[config.mk]
export PLATFORM = ihp-sg13g2
export DESIGN_NAME = fixed_point_multiplier
export DESIGN_NICKNAME = d
export VERILOG_FILES = /design/src/rtl/fp_arith_pkg.sv /design/src/rtl/shift_add_datapath.sv /design/src/rtl/fixed_point_multiplier.sv
export SDC_FILE = /design/constraint.sdc
export NUM_CORES = 1
export LEC_CHECK = 0
export ABC_AREA = 1
export BUFFER_PORTS_ARGS = -buffer_cell sg13g2_buf_4
export CORE_MARGIN = 20
export CORE_UTILIZATION = 40
export CTS_BUF_LIST = sg13g2_buf_2 sg13g2_buf_4 sg13g2_buf_8
export DETAILED_ROUTE_END_ITERATION = 10
export PLACE_DENSITY = 0.65
export SLEW_MARGIN = 20
export SYNTH_ARGS = -nofsm -noshare
export SYNTH_HDL_FRONTEND = slang
export SYNTH_SLANG_ARGS = --single-unit
[constraint.sdc]
create_clock -name clk -period 3.11 [get_ports clk]
set_input_delay 0.311 -clock clk [delete_from_list [all_inputs] [get_ports clk]]
set_output_delay 0.311 -clock clk [all_outputs]
set_load 0.02 [all_outputs]
[src/rtl/fp_arith_pkg.sv]
// Shared fixed-point arithmetic definitions.
// Used by the sequential multiplier and divider.
package fp_arith_pkg;

  typedef enum logic [1:0] {
    IDLE,
    CALC,
    DONE
  } state_t;

  localparam int DEF_WIDTH = 10;
  localparam int DEF_FRAC  = 4;

  // OR of product bits above the result window.
  function automatic logic ov_slice(
    input logic [63:0] full,
    input int          w,
    input int          f
  );
    logic r;
    r = 1'b0;
    for (int i = 0; i < 64; i++) begin
      if (i >= f + w && i < 2 * w) begin
        r = r | full[i];
      end
    end
    return r;
  endfunction

endpackage

[src/rtl/shift_add_datapath.sv]
// Shift-add multiply datapath.
// Retires one multiplier bit per step.
module shift_add_datapath
  import fp_arith_pkg::*;
#(
  parameter int WIDTH = DEF_WIDTH
) (
  input  logic               clk,
  input  logic               rst,
  input  logic               load,
  input  logic               step,
  input  logic [WIDTH-1:0]   a,
  input  logic [WIDTH-1:0]   b,
  output logic [2*WIDTH-1:0] prod
);

  logic [WIDTH-1:0]   mcand;
  logic [WIDTH-1:0]   mplr;
  logic [2*WIDTH-1:0] acc;
  logic [WIDTH-1:0]   addend;
  logic [WIDTH:0]     sum;

  always_comb begin
    addend = mplr[0] ? mcand : '0;
    sum    = {1'b0, acc[2*WIDTH-1:WIDTH]}
           + {1'b0, addend};
  end

  // Carry lands in the top bit as the
  // accumulator shifts right.
  always_ff @(posedge clk or negedge rst) begin
    if (!rst) begin
      mcand <= '0;
      mplr  <= '0;
      acc   <= '0;
    end else if (load) begin
      mcand <= a;
      mplr  <= b;
      acc   <= '0;
    end else if (step) begin
      acc  <= {sum, acc[WIDTH-1:1]};
      mplr <= mplr >> 1;
    end
  end

  assign prod = acc;

endmodule

[src/rtl/fixed_point_multiplier.sv]
// Sequential unsigned fixed-point multiplier.
// Truncated product plus overflow flag.
module fixed_point_multiplier
  import fp_arith_pkg::*;
#(
  parameter int WIDTH = DEF_WIDTH,
  parameter int FRAC  = DEF_FRAC
) (
  input  logic             clk,
  input  logic             rst,
  input  logic             start,
  input  logic             ld_a,
  input  logic             ld_b,
  input  logic [WIDTH-1:0] A,
  input  logic [WIDTH-1:0] B,
  output logic [WIDTH-1:0] p,
  output logic             ov,
  output logic             busy,
  output logic             done
);

  localparam int CW = $clog2(WIDTH);

  state_t             state;
  logic [CW-1:0]      cnt;
  logic [WIDTH-1:0]   a_reg;
  logic [WIDTH-1:0]   b_reg;
  logic [2*WIDTH-1:0] prod;
  logic               load;
  logic               step;

  assign load = (state == IDLE) && start;
  assign step = (state == CALC);

  always_ff @(posedge clk or negedge rst) begin
    if (!rst) begin
      a_reg <= '0;
      b_reg <= '0;
    end else begin
      if (ld_a) a_reg <= A;
      if (ld_b) b_reg <= B;
    end
  end

  shift_add_datapath #(
    .WIDTH(WIDTH)
  ) u_dp (
    .clk  (clk),
    .rst  (rst),
    .load (load),
    .step (step),
    .a    (a_reg),
    .b    (b_reg),
    .prod (prod)
  );

  always_ff @(posedge clk or negedge rst) begin
    if (!rst) begin
      state <= IDLE;
      cnt   <= '0;
      p     <= '0;
      ov    <= 1'b0;
      busy  <= 1'b0;
      done  <= 1'b0;
    end else begin
      done <= 1'b0;
      unique case (state)
        IDLE: begin
          if (start) begin
            cnt   <= '0;
            busy  <= 1'b1;
            state <= CALC;
          end
        end
        CALC: begin
          cnt <= cnt + 1'b1;
          if (cnt == CW'(WIDTH - 1)) begin
            state <= DONE;
          end
        end
        DONE: begin
          p     <= prod[FRAC+WIDTH-1:FRAC];
          ov    <= ov_slice(64'(prod), WIDTH, FRAC);
          done  <= 1'b1;
          busy  <= 1'b0;
          cnt   <= '0;
          state <= IDLE;
        end
        default: state <= IDLE;
      endcase
    end
  end

endmodule

[ihp-sg13g2_excerpts/config.mk]
# Excerpt of ihp-sg13g2/config.mk
# The design's config.mk overrides what is set with ?=.
export DONT_USE_CELLS += \
sg13g2_lgcp_1 \
sg13g2_sighold \
sg13g2_slgcp_1 \
sg13g2_dfrbp_2
export CORE_MARGIN ?= 17.5
export PLACE_DENSITY ?= 0.65
export MIN_ROUTING_LAYER    ?= Metal2
export MAX_ROUTING_LAYER    ?= Metal5
[ihp-sg13g2_excerpts/tech.lef]
# Excerpt of ihp-sg13g2/lef/sg13g2_tech.lef
LAYER Metal2
  TYPE ROUTING ;
  DIRECTION VERTICAL ;
  PITCH 0.48 ;
  WIDTH 0.20 ;
END Metal2
LAYER Metal3
  TYPE ROUTING ;
  DIRECTION HORIZONTAL ;
  PITCH 0.42 ;
  WIDTH 0.20 ;
END Metal3
LAYER Metal4
  TYPE ROUTING ;
  DIRECTION VERTICAL ;
  PITCH 0.48 ;
  WIDTH 0.20 ;
END Metal4
LAYER Metal5
  TYPE ROUTING ;
  DIRECTION HORIZONTAL ;
  PITCH 0.42 ;
  WIDTH 0.20 ;
END Metal5
# Excerpt of ihp-sg13g2/lef/sg13g2_stdcell.lef
SITE CoreSite
  CLASS CORE ;
  SIZE 0.48 BY 3.78 ;
END CoreSite
[ihp-sg13g2_excerpts/setRC.tcl]
# Excerpt of ihp-sg13g2/setRC.tcl
# kohm/um and pF/um, for estimates until the routed wires are extracted.
set_layer_rc -layer Metal2 -resistance 2.53519E-03 -capacitance 1.69121E-04
set_layer_rc -layer Metal3 -resistance 1.54329E-03 -capacitance 1.82832E-04
set_layer_rc -layer Metal4 -resistance 6.31424E-04 -capacitance 1.66454E-04
set_layer_rc -layer Metal5 -resistance 6.84051E-04 -capacitance 8.57431E-05
set_wire_rc -signal -resistance 2.07259E-03 -capacitance 1.73072E-04
set_wire_rc -clock -resistance 2.48603E-03 -capacitance 1.44812E-04
[ihp-sg13g2_excerpts/cells.lib]
/* An excerpt, not the whole library; the values are those that the flow read. Cells: for some kinds
   of gate, the type with the most total area after synthesis of run 1. Some cells of the worst
   setup path after synthesis of run 1 are included. Some of that path's arcs have their delay
   table, with only the index points near the path's slews and loads. Other cells, attributes and
   tables are omitted. */
/* ihp-sg13g2/lib/sg13g2_stdcell_typ_1p20V_25C.lib */
library (sg13g2_stdcell_typ_1p20V_25C) {
  delay_model : table_lookup;
  capacitive_load_unit (1,pf);
  leakage_power_unit : "1pW";
  time_unit : "1ns";
  voltage_unit : "1V";
  input_threshold_pct_fall : 50;
  input_threshold_pct_rise : 50;
  nom_temperature : 25;
  nom_voltage : 1.2;
  output_threshold_pct_fall : 50;
  output_threshold_pct_rise : 50;
  slew_lower_threshold_pct_fall : 20;
  slew_lower_threshold_pct_rise : 20;
  slew_upper_threshold_pct_fall : 80;
  slew_upper_threshold_pct_rise : 80;
  operating_conditions (sg13g2_stdcell_typ_1p20V_25C) {
    process : 1;
    temperature : 25;
    voltage : 1.2;
  }
  lu_table_template (TIMING_DELAY_7x7ds1) {
    variable_1 : input_net_transition;
    variable_2 : total_output_net_capacitance;
  }
  cell (sg13g2_buf_8) {
    area : 23.5872;
    pin (X) {
      direction : "output";
      function : "A";
      timing () {
        related_pin : "A";
        timing_sense : positive_unate;
        timing_type : combinational;
        cell_rise (TIMING_DELAY_7x7ds1) {
          index_1 ("0.0186, 0.0966, 0.174");
          index_2 ("0.001, 0.1872, 0.312");
          values ( \
            "0.0558704, 0.128711, 0.172578", \
            "0.0936785, 0.167695, 0.211413", \
            "0.118276, 0.194256, 0.23788" \
          );
        }
      }
    }
    pin (A) {
      direction : "input";
      capacitance : 0.00856578;
    }
  }
  cell (sg13g2_dfrbpq_1) {
    area : 48.9888;
    cell_leakage_power : 510.516;
    pin (Q) {
      direction : "output";
      function : "IQ";
      timing () {
        related_pin : "CLK";
        timing_sense : non_unate;
        timing_type : rising_edge;
        cell_rise (TIMING_DELAY_7x7ds1) {
          index_1 ("0.0186, 0.0966");
          index_2 ("0.001, 0.0234, 0.039");
          values ( \
            "0.156312, 0.221556, 0.264872", \
            "0.193883, 0.259702, 0.303134" \
          );
        }
      }
    }
    pin (CLK) {
      direction : "input";
      capacitance : 0.00276968;
    }
    pin (D) {
      direction : "input";
      capacitance : 0.00141962;
    }
    pin (RESET_B) {
      direction : "input";
      capacitance : 0.00508666;
    }
    ff (IQ,IQN) {
      clear : "RESET_B'";
      clocked_on : "CLK";
      next_state : "D";
    }
  }
  cell (sg13g2_mux2_1) {
    area : 18.144;
    cell_leakage_power : 246.339;
    pin (X) {
      direction : "output";
      function : "(!S*A0)+(S*A1)";
    }
    pin (A0) {
      direction : "input";
      capacitance : 0.00278055;
    }
    pin (A1) {
      direction : "input";
      capacitance : 0.00288461;
    }
    pin (S) {
      direction : "input";
      capacitance : 0.00505031;
    }
  }
  cell (sg13g2_nand2_1) {
    area : 7.2576;
    pin (Y) {
      direction : "output";
      function : "!(A*B)";
      timing () {
        related_pin : "A";
        timing_sense : negative_unate;
        timing_type : combinational;
        cell_fall (TIMING_DELAY_7x7ds1) {
          index_1 ("0.0186, 0.0966, 0.174");
          index_2 ("0.001, 0.0234, 0.039");
          values ( \
            "0.0301493, 0.124142, 0.187883", \
            "0.0529312, 0.165599, 0.230177", \
            "0.0657727, 0.201198, 0.27019" \
          );
        }
      }
    }
    pin (A) {
      direction : "input";
      capacitance : 0.00288593;
    }
    pin (B) {
      direction : "input";
      capacitance : 0.00297812;
    }
  }
  cell (sg13g2_nand3_1) {
    area : 9.072;
    pin (Y) {
      direction : "output";
      function : "!(A*B*C)";
      timing () {
        related_pin : "A";
        timing_sense : negative_unate;
        timing_type : combinational;
        cell_fall (TIMING_DELAY_7x7ds1) {
          index_1 ("0.0186, 0.0966");
          index_2 ("0.001, 0.0234");
          values ( \
            "0.0439296, 0.180243", \
            "0.0694206, 0.217081" \
          );
        }
      }
    }
    pin (A) {
      direction : "input";
      capacitance : 0.00287977;
    }
    pin (B) {
      direction : "input";
      capacitance : 0.00300949;
    }
    pin (C) {
      direction : "input";
      capacitance : 0.00297917;
    }
  }
  cell (sg13g2_o21ai_1) {
    area : 9.072;
    cell_leakage_power : 126.64;
    pin (Y) {
      direction : "output";
      function : "!((A1+A2)*B1)";
      timing () {
        related_pin : "A1";
        timing_sense : negative_unate;
        timing_type : combinational;
        cell_rise (TIMING_DELAY_7x7ds1) {
          index_1 ("0.0966, 0.174");
          index_2 ("0.001, 0.0234, 0.039");
          values ( \
            "0.0953483, 0.256032, 0.363672", \
            "0.113884, 0.283765, 0.391799" \
          );
        }
      }
    }
    pin (A1) {
      direction : "input";
      capacitance : 0.00337155;
    }
    pin (A2) {
      direction : "input";
      capacitance : 0.0033406;
    }
    pin (B1) {
      direction : "input";
      capacitance : 0.00320963;
    }
  }
}
# Use of the excerpt's cells after synthesis of run 1
# synth_cell_usage
lib_cell,n,total_area_um2
dfrbpq_1,75,3674.2
mux2_1,23,417.3
o21ai_1,44,399.2
nand2_1,38,275.8
nand3_1,16,145.2
buf_8,1,23.6
other types (17),140,1115.5
all cells,337,6050.7

# Cell delays on the worst setup path before layout of run 1
# Ideal clock, no wire load.
# synth_launch
kind,reg-to-reg
launch_clock_arrival_ns,0.0000
# synth_path_arcs
lib_cell,pins,edges,in_slew_ns,load_pF,cell_delay_ns
dfrbpq_1,CLK -> Q,rise -> rise,0.0000,0.0087,0.1698
buf_8,A -> X,rise -> rise,0.0467,0.0261,0.0794
nand3_1,A -> Y,rise -> fall,0.0277,0.0122,0.1156
o21ai_1,A1 -> Y,fall -> rise,0.1235,0.0094,0.1636
nand2_1,A -> Y,rise -> fall,0.1350,0.0055,0.0842
nand2_2,A -> Y,fall -> rise,0.0634,0.0108,0.0482
nand2_2,A -> Y,rise -> fall,0.0449,0.0112,0.0588
nand2_2,A -> Y,fall -> rise,0.0495,0.0059,0.0359
nand3_1,A -> Y,rise -> fall,0.0311,0.0084,0.0934
nand2_2,A -> Y,fall -> rise,0.0990,0.0059,0.0490
nand3_1,A -> Y,rise -> fall,0.0381,0.0084,0.0961
nand2_2,A -> Y,fall -> rise,0.0984,0.0086,0.0543
nand2_2,A -> Y,rise -> fall,0.0429,0.0028,0.0386
nand2_1,A -> Y,fall -> rise,0.0362,0.0029,0.0334
nand3_1,A -> Y,rise -> fall,0.0266,0.0028,0.0579
nand2_1,A -> Y,fall -> rise,0.0514,0.0014,0.0329
# synth_path_end
arrival_ns,1.2109
required_ns,2.9925
slack_ns,1.7816

==> summary.txt, run 1 <==
Synthesis
  • Flop and latch count out of synthesis: 75
  • Predominant post-synthesis flop cell: dfrbpq_1
  • Xor-xnor portion of the synthesized cell area: 0.00480
  • Post-synthesis simple-gate area fraction: 0.140
  • Synth Instances: 337
  • Synthesized area divided by synthesized cell count: about 18 um2
  • Main combinational cell family by area after synthesis: simple AND/OR/NAND/NOR gates
  • Yosys synthesis warning count: 1
  • Post-synthesis cell type count: 23
  • Complex-gate fraction of the synthesized area: 0.117
  • Synthesized Nets: 362
  • Cell area after technology mapping: roughly 0.0061 mm2
  • Fraction of synthesized area in multiplexers: 0.0690
  • Post-synthesis sequential area ratio: 0.607

Setup path
  • Startpoint kind of the worst setup timing path: register
  • Data arrival at the endpoint of the critical path: 1800 ps
  • Critical path required time: 3330 ps
  • Category of the most critical setup path: reg2reg
  • CP endpoint kind: register
  • Internal reg-to-reg setup slack: 1530 ps
  • Worst-path maximum fanout: 8

Clock network
  • TritonCTS Buffers: 17
  • PostCTS Resize Cnt: 0
  • Number of H-tree levels: 4
  • CTS sink count: 75
  • Worst skew pair latency: between 300 and 400 ps
  • Post-CTS Setup Repair Bufs: 0
  • TritonCTS clock tree: built
  • Hold bufs inserted after CTS: 0
  • Clock tree root buffer cell: buf_4
  • Clock Pin Slew Worst Setup and Hold Paths: 30 ps
  • Number of buffers on the longest clock path: 2

Layout
  • Core Util, Final: 0.494
  • Layout overhead on the synthesized area: 17.2%
  • Final net count: 433
  • Diodes inserted: 0
  • Filler Cells Inserted: between 800 and 900
  • Fraction of final layout cells with drive strength greater than 1: 0.151
  • Max FFs per register: 16

STA
  • Count of pins over their slew limit: 0
  • Pins over their fanout limit: 1
  • Maximum clock rate: 633 MHz
  • Setup TNS: 0 ps
  • Total of endpoints with negative setup slack in the final report: 0
  • Slew margin rel.: 0.876
  • Skew final: between 3 and 4 ps
  • Final Hold Vio Count: 0
  • Final setup margin: 1530 ps
  • Shortest period the worst path allows: approximately 1600 ps
  • Setup repair after global routing missed its margin: false
  • Share of the cycle needed by the critical path after routing: 0.508
  • Hold Worst Slack: 138 ps
  • Actual slew at the worst max-slew pin: between 300 and 400 ps

Floorplan
  • Effective utilization at floorplan: 0.422
  • Core region area: 0.0143 mm2
  • Die footprint: between 0.02 and 0.03 mm2
  • Ports: 38
  • Tapcells inserted: 0
  • Number of cell rows: 31
  • Vertical extent of the die: 163 um
  • Floorplan die width: 163 um

Global routing
  • Wire length of the first global-routing pass: 15000 um
  • Via count of the first global-routing pass: 2465
  • Antenna violations before repair: 0
  • Overflow left after global routing: 0
  • Maximum number of pins on one net before global-route repair: 17
  • Global-route total usage across every layer: 0.0510

Pwr
  • Final Total Pwr: 3.36 mW
  • VDD IR-drop max: 5.64 mV
  • Leak Pwr: 497 nW
  • Power density normalized to cell area: approximately 470 mW/mm2

Detailed routing
  • Via-per-instance ratio: between 5 and 6
  • Initial DRT Pass Iterations: 4
  • DRC violation count after routing: 0
  • Vias after detailed routing: between 2k and 2.5k
  • Detail-routed net length per standard cell: 22.6 um
  • Starting DRT DRC Count: 74
  • Final WL: 9300 um
  • Antenna-violating nets left: 0

Placement
  • Post-detail-place hpwl: between 7000 and 8000 um
  • GPL Wtd Cong: 0.502
  • PortBufs: 37
  • DP Worst Slack: 1570 ps

Outcome
  • Status: finished, violations left
  • Failing checks: max-fanout violations

Job
  • Max cap viols: 0

Worst hold path
  • Type of the worst min-delay path: in2reg
-- path summary, 6_finish.rpt --
path / to / startpoint / depth (start not counted)
worst max-delay path: u_dp.prod[18]$_DFFE_PN0P_ / u_dp.mplr[0]$_DFFE_PN0P_ / 14
worst min-delay path: b_reg[9]$_DFFE_PN0P_ / B[9] / 3
worst max register to register: u_dp.prod[18]$_DFFE_PN0P_ / u_dp.mplr[0]$_DFFE_PN0P_ / 14
worst min register to register: u_dp.mcand[6]$_DFFE_PN0P_ / a_reg[6]$_DFFE_PN0P_ / 2
max in group asynchronous: b_reg[6]$_DFFE_PN0P_ / rst / 4
min in group asynchronous: p[5]$_DFFE_PN0P_ / rst / 1
-- synth_stat cells, types with 3 or more instances --
cell	count	share of area
dfrbpq_1	75	0.61
a21oi_1	19	0.028
nor2b_1	3	0.0045
nor3_1	6	0.0090
nor2_1	23	0.028
inv_1	47	0.042
nand3_1	16	0.024
nand3b_1	3	0.0063
a21o_1	3	0.0063
a22oi_1	9	0.016
o21ai_1	44	0.066
nand2_2	8	0.014
buf_1	10	0.012
nand2_1	38	0.046
mux2_1	23	0.069
-- stage by stage --
stage	instances	cell area, um2
after floorplan	337	6050
after global placement	389	6670
after detailed placement	389	6670
after CTS	411	7090
after global routing	411	7090
final	411	7090
-- cell usage in the layout (no fill, tap or decap), drive strengths merged --
| cell type | instances |
|---|---|
| nor3 | 6 |
| nand3b | 3 |
| dfrbpq | 75 |
| nand4 | 1 |
| a22oi | 9 |
| nand3 | 16 |
| nand2b | 2 |
| nor4 | 1 |
| mux2 | 23 |
| inv | 52 |
| o21ai | 44 |
| nor2 | 23 |
| and3 | 1 |
| nand2 | 46 |
| xnor2 | 2 |
| a21o | 3 |
| buf | 82 |
| a21oi | 19 |
| nor2b | 3 |
-- kinds of logic (layout without fill, tap and decap cells) --
group | after synthesis | in the layout
xor gates and xnor gates | 2 | 2
buffers and inverters | 60 | 134
muxes | 23 | 23
and+or+nand+nor | 102 | 102
DFF | 75 | 75
AOI/OAI and AO/OA | 75 | 75
-- critical path, stage by stage (launching register included) --
cell and delay [ps]:
dfrbpq_1 180, buf_1 140, inv_1 140, buf_1 160, o21ai_1 180, nand2_1 80
inv_1 50, nand3_1 120, nand2_2 50, nand3_1 110, nand2_2 60, nand2_2 40
nand2_1 40, nand3_1 70, nand2_1 40
-- power breakdown --
part	switching, mW	internal [mW]
clock	0.243	0.392
combinational	0.501	0.347
sequential	0.107	1.77
-- per-layer routing --
metal / GRT usage / up-vias / wire [um]
Metal1: - / 1323 / -
Metal2: 0.117 / 1018 / 4690
Metal3: 0.0894 / 15 / 4520
Metal4: 0 / 0 / 86
Metal5: 0 / - / 0
-- cell type report --
| type | count | area (um2) | area share |
|---|---|---|---|
| Multi-Input combinational cell | 202 | 2000 | 0.282 |
| Clock inverter | 5 | 27.2 | 0.00384 |
| Inverter | 47 | 256 | 0.0361 |
| Timing Repair Buffer | 65 | 740 | 0.104 |
| Clock buffer | 17 | 392 | 0.0553 |
| Sequential cell | 75 | 3670 | 0.518 |
No activity file was read; power rests on OpenSTA's default activity.
==> inputs of run 2 (changes only) <==
Settings changed: PLACE_DENSITY 0.65 to 0.67.
Clock period 3.11 ns to 1.3 ns, I/O delays scaled along.
==> summary.txt, run 2 (synthesis gave the netlist of run 1 again) <==
Detailed routing
  • Antenna-violating nets left: 0 (unchanged)
  • Initial DRT Pass Iterations: 4 (unchanged)
  • Vias after detailed routing: 2531 (+7.4%)
  • Detail-routed net length per standard cell: 20.9 um (-7.6%)
  • Length of routed Metal4 wiring: 142 um (+65%)
  • DRC violation count after routing: 0 (unchanged)
  • Final WL: 9720 um (+4.5%)
  • Via-per-instance ratio: 5.44 (-5.0%)
  • Metal3 wire length: 4500 um (-0.58%)
  • Starting DRT DRC Count: 85 (+15%)
  • Metal2 layer wirelength in the final routing: 5080 um (+8.3%)

STA
  • Count of pins over their slew limit: 0 (unchanged)
  • Final setup margin: -22.9 ps (-1550 ps)
  • Setup repair after global routing missed its margin: true
  • Maximum clock rate: 756 MHz (+19%)
  • Actual slew at the worst max-slew pin: 229 ps (-81.7 ps)
  • Pins over their fanout limit: 1 (unchanged)
  • Slew margin rel.: 0.909 (+0.0326)
  • Skew final: 12.0 ps (+8.54 ps)
  • Final Hold Vio Count: 0 (unchanged)
  • Hold Worst Slack: 169 ps (+30.4 ps)
  • Total of endpoints with negative setup slack in the final report: 1 (+1)
  • Share of the cycle needed by the critical path after routing: 1.02 (+0.509)
  • Shortest period the worst path allows: 1320 ps (-258 ps)

Pwr
  • Power density normalized to cell area: 1070 mW/mm2 (+130%)
  • Leak Pwr: 471 nW (-5.1%)
  • VDD IR-drop max: 18.1 mV (+220%)

Clock network
  • Clock Pin Slew Worst Setup and Hold Paths: 40 ps (about the same)
  • Number of H-tree levels: 4 (unchanged)
  • TritonCTS Buffers: 17 (unchanged)
  • Worst skew pair latency: 340 ps (about the same)
  • Number of buffers on the longest clock path: 2 (unchanged)
  • Clock tree root buffer cell: buf_4
  • TritonCTS clock tree: built
  • CTS sink count: 75 (unchanged)

Global routing
  • Via count of the first global-routing pass: 2623 (+6.4%)
  • Antenna violations before repair: 0 (unchanged)
  • Overflow left after global routing: 0 (unchanged)
  • Wire length of the first global-routing pass: 15500 um (+2.8%)
  • Maximum number of pins on one net before global-route repair: 17 (unchanged)
  • Global-route total usage across every layer: 0.0514 (+0.000452)

Layout
  • Filler Cells Inserted: 772 (-4.9%)
  • Most common cell after layout, fill and taps aside: dfrbpq_1
  • Most frequent cells in the layout: dfrbpq_1 (74), inv_1 (52), buf_1 (50)
  • Max FFs per register: 16 (unchanged)
  • Layout overhead on the synthesized area: 27.9%
  • Diodes inserted: 0 (unchanged)
  • Final net count: 487 (+12%)
  • Fraction of final layout cells with drive strength greater than 1: 0.157 (+0.00614)

Floorplan
  • Ports: 38 (unchanged)
  • Effective utilization at floorplan: 0.422 (unchanged)
  • Floorplan die width: 163 um (unchanged)
  • Number of cell rows: 31 (unchanged)
  • Die footprint: 0.0266 mm2 (unchanged)
  • Tapcells inserted: 0 (unchanged)
  • Vertical extent of the die: 163 um (unchanged)
  • Core region area: 0.0143 mm2 (unchanged)

Setup path
  • Category of the most critical setup path: reg2reg
  • Data arrival at the endpoint of the critical path: 1550 ps (-250 ps)
  • Critical path required time: 1520 ps (-1810 ps)
  • Worst-path maximum fanout: 7 (-1)
  • Depth of the most critical reg-to-reg path: 14 (unchanged)
  • Startpoint kind of the worst setup timing path: register
  • CP endpoint kind: register
  • Internal reg-to-reg setup slack: -20 ps (-1550 ps)

Placement
  • Post-detail-place hpwl: 7370 um (+2.3%)
  • DP Worst Slack: -32.6 ps (-1600 ps)
  • PortBufs: 37 (unchanged)
  • GPL Wtd Cong: 0.495 (-1.4%)

Outcome
  • Failing checks: max-fanout violations, negative setup slack
  • Status: finished, violations left

Worst hold path
  • Type of the worst min-delay path: in2reg
  • Number of cells on the worst hold path: 5 (+2)

Job
  • Max cap viols: 0 (unchanged)
## run 2: cell types whose count changed in the layout (fill, tap and decap cells not counted), sizes merged
cell | previous run | this run
buf | 82 | 111
dlygate4sd3 | 0 | 25
## run 2: final cells by class
cell class / instances / area (um2) / area share
clock buffer: 17 / 392 / 0.0506
clock inverter: 5 / 27.2 / 0.00352
inverter: 47 / 256 / 0.0331
multi-input combinational: 202 / 2020 / 0.260
sequential: 75 / 3680 / 0.475
timing repair buffer: 119 / 1370 / 0.177
## run 2: what timing repair did
item,CTS,global route
endpoints found under the setup margin,3,5
resized for setup,1,3
cloned,0,0
setup buffers,1,6
hold buffers,24,1
endpoints found under the hold margin,21,2
pin swaps,0,4
## run 2: critical path, stage by stage (launching register included)
cell and delay [ps]:
dfrbpq_2 210, nand3_1 110, o21ai_1 130, nand2_1 80, nand2_2 50, nand2_2 70
nand2_2 40, nand3_1 100, nand2_2 50, nand3_1 100, nand2_2 60, nand2_2 50
nand2_2 30, nand3_1 80, nand2_1 40
## run 2: path summary, 6_finish.rpt
kind,start,to
setup reg to reg,u_dp.mplr[0]$_DFFE_PN0P_,u_dp.prod[18]$_DFFE_PN0P_
max in group asynchronous,rst,done$_DFF_PN0_
min in group asynchronous,rst,u_dp.mplr[2]$_DFFE_PN0P_
hold reg to reg,a_reg[5]$_DFFE_PN0P_,u_dp.mcand[5]$_DFFE_PN0P_
setup / recovery,u_dp.mplr[0]$_DFFE_PN0P_,u_dp.prod[18]$_DFFE_PN0P_
hold / removal,start,cnt[2]$_DFFE_PN0P_
## run 2: where the power goes
part,switching [mW],internal [mW],total [mW]
clock network,0.593,0.938,1.53
logic,1.26,0.995,2.26
registers,0.258,4.24,4.49
## run 2: through the flow
stage	utilization	cell area [um2]	std cells	TNS (ps)	total power [mW]
floorplan	-	6050	337	-39.5	5.90
global placement	0.478	6850	412	0	6.64
detailed placement	0.478	6850	412	-51.9	6.70
CTS	0.535	7670	459	0	8.31
global route	0.540	7740	465	-383	8.76
finish	0.540	7740	465	-22.9	8.28
## run 2: per-layer routing
| layer | share of wire | global-route usage | up-vias |
|---|---|---|---|
| Metal5 | 0 | 0 | - |
| Metal1 | - | - | 1430 |
| Metal4 | 0.015 | 0 | 0 |
| Metal2 | 0.52 | 0.122 | 1082 |
| Metal3 | 0.46 | 0.0878 | 19 |
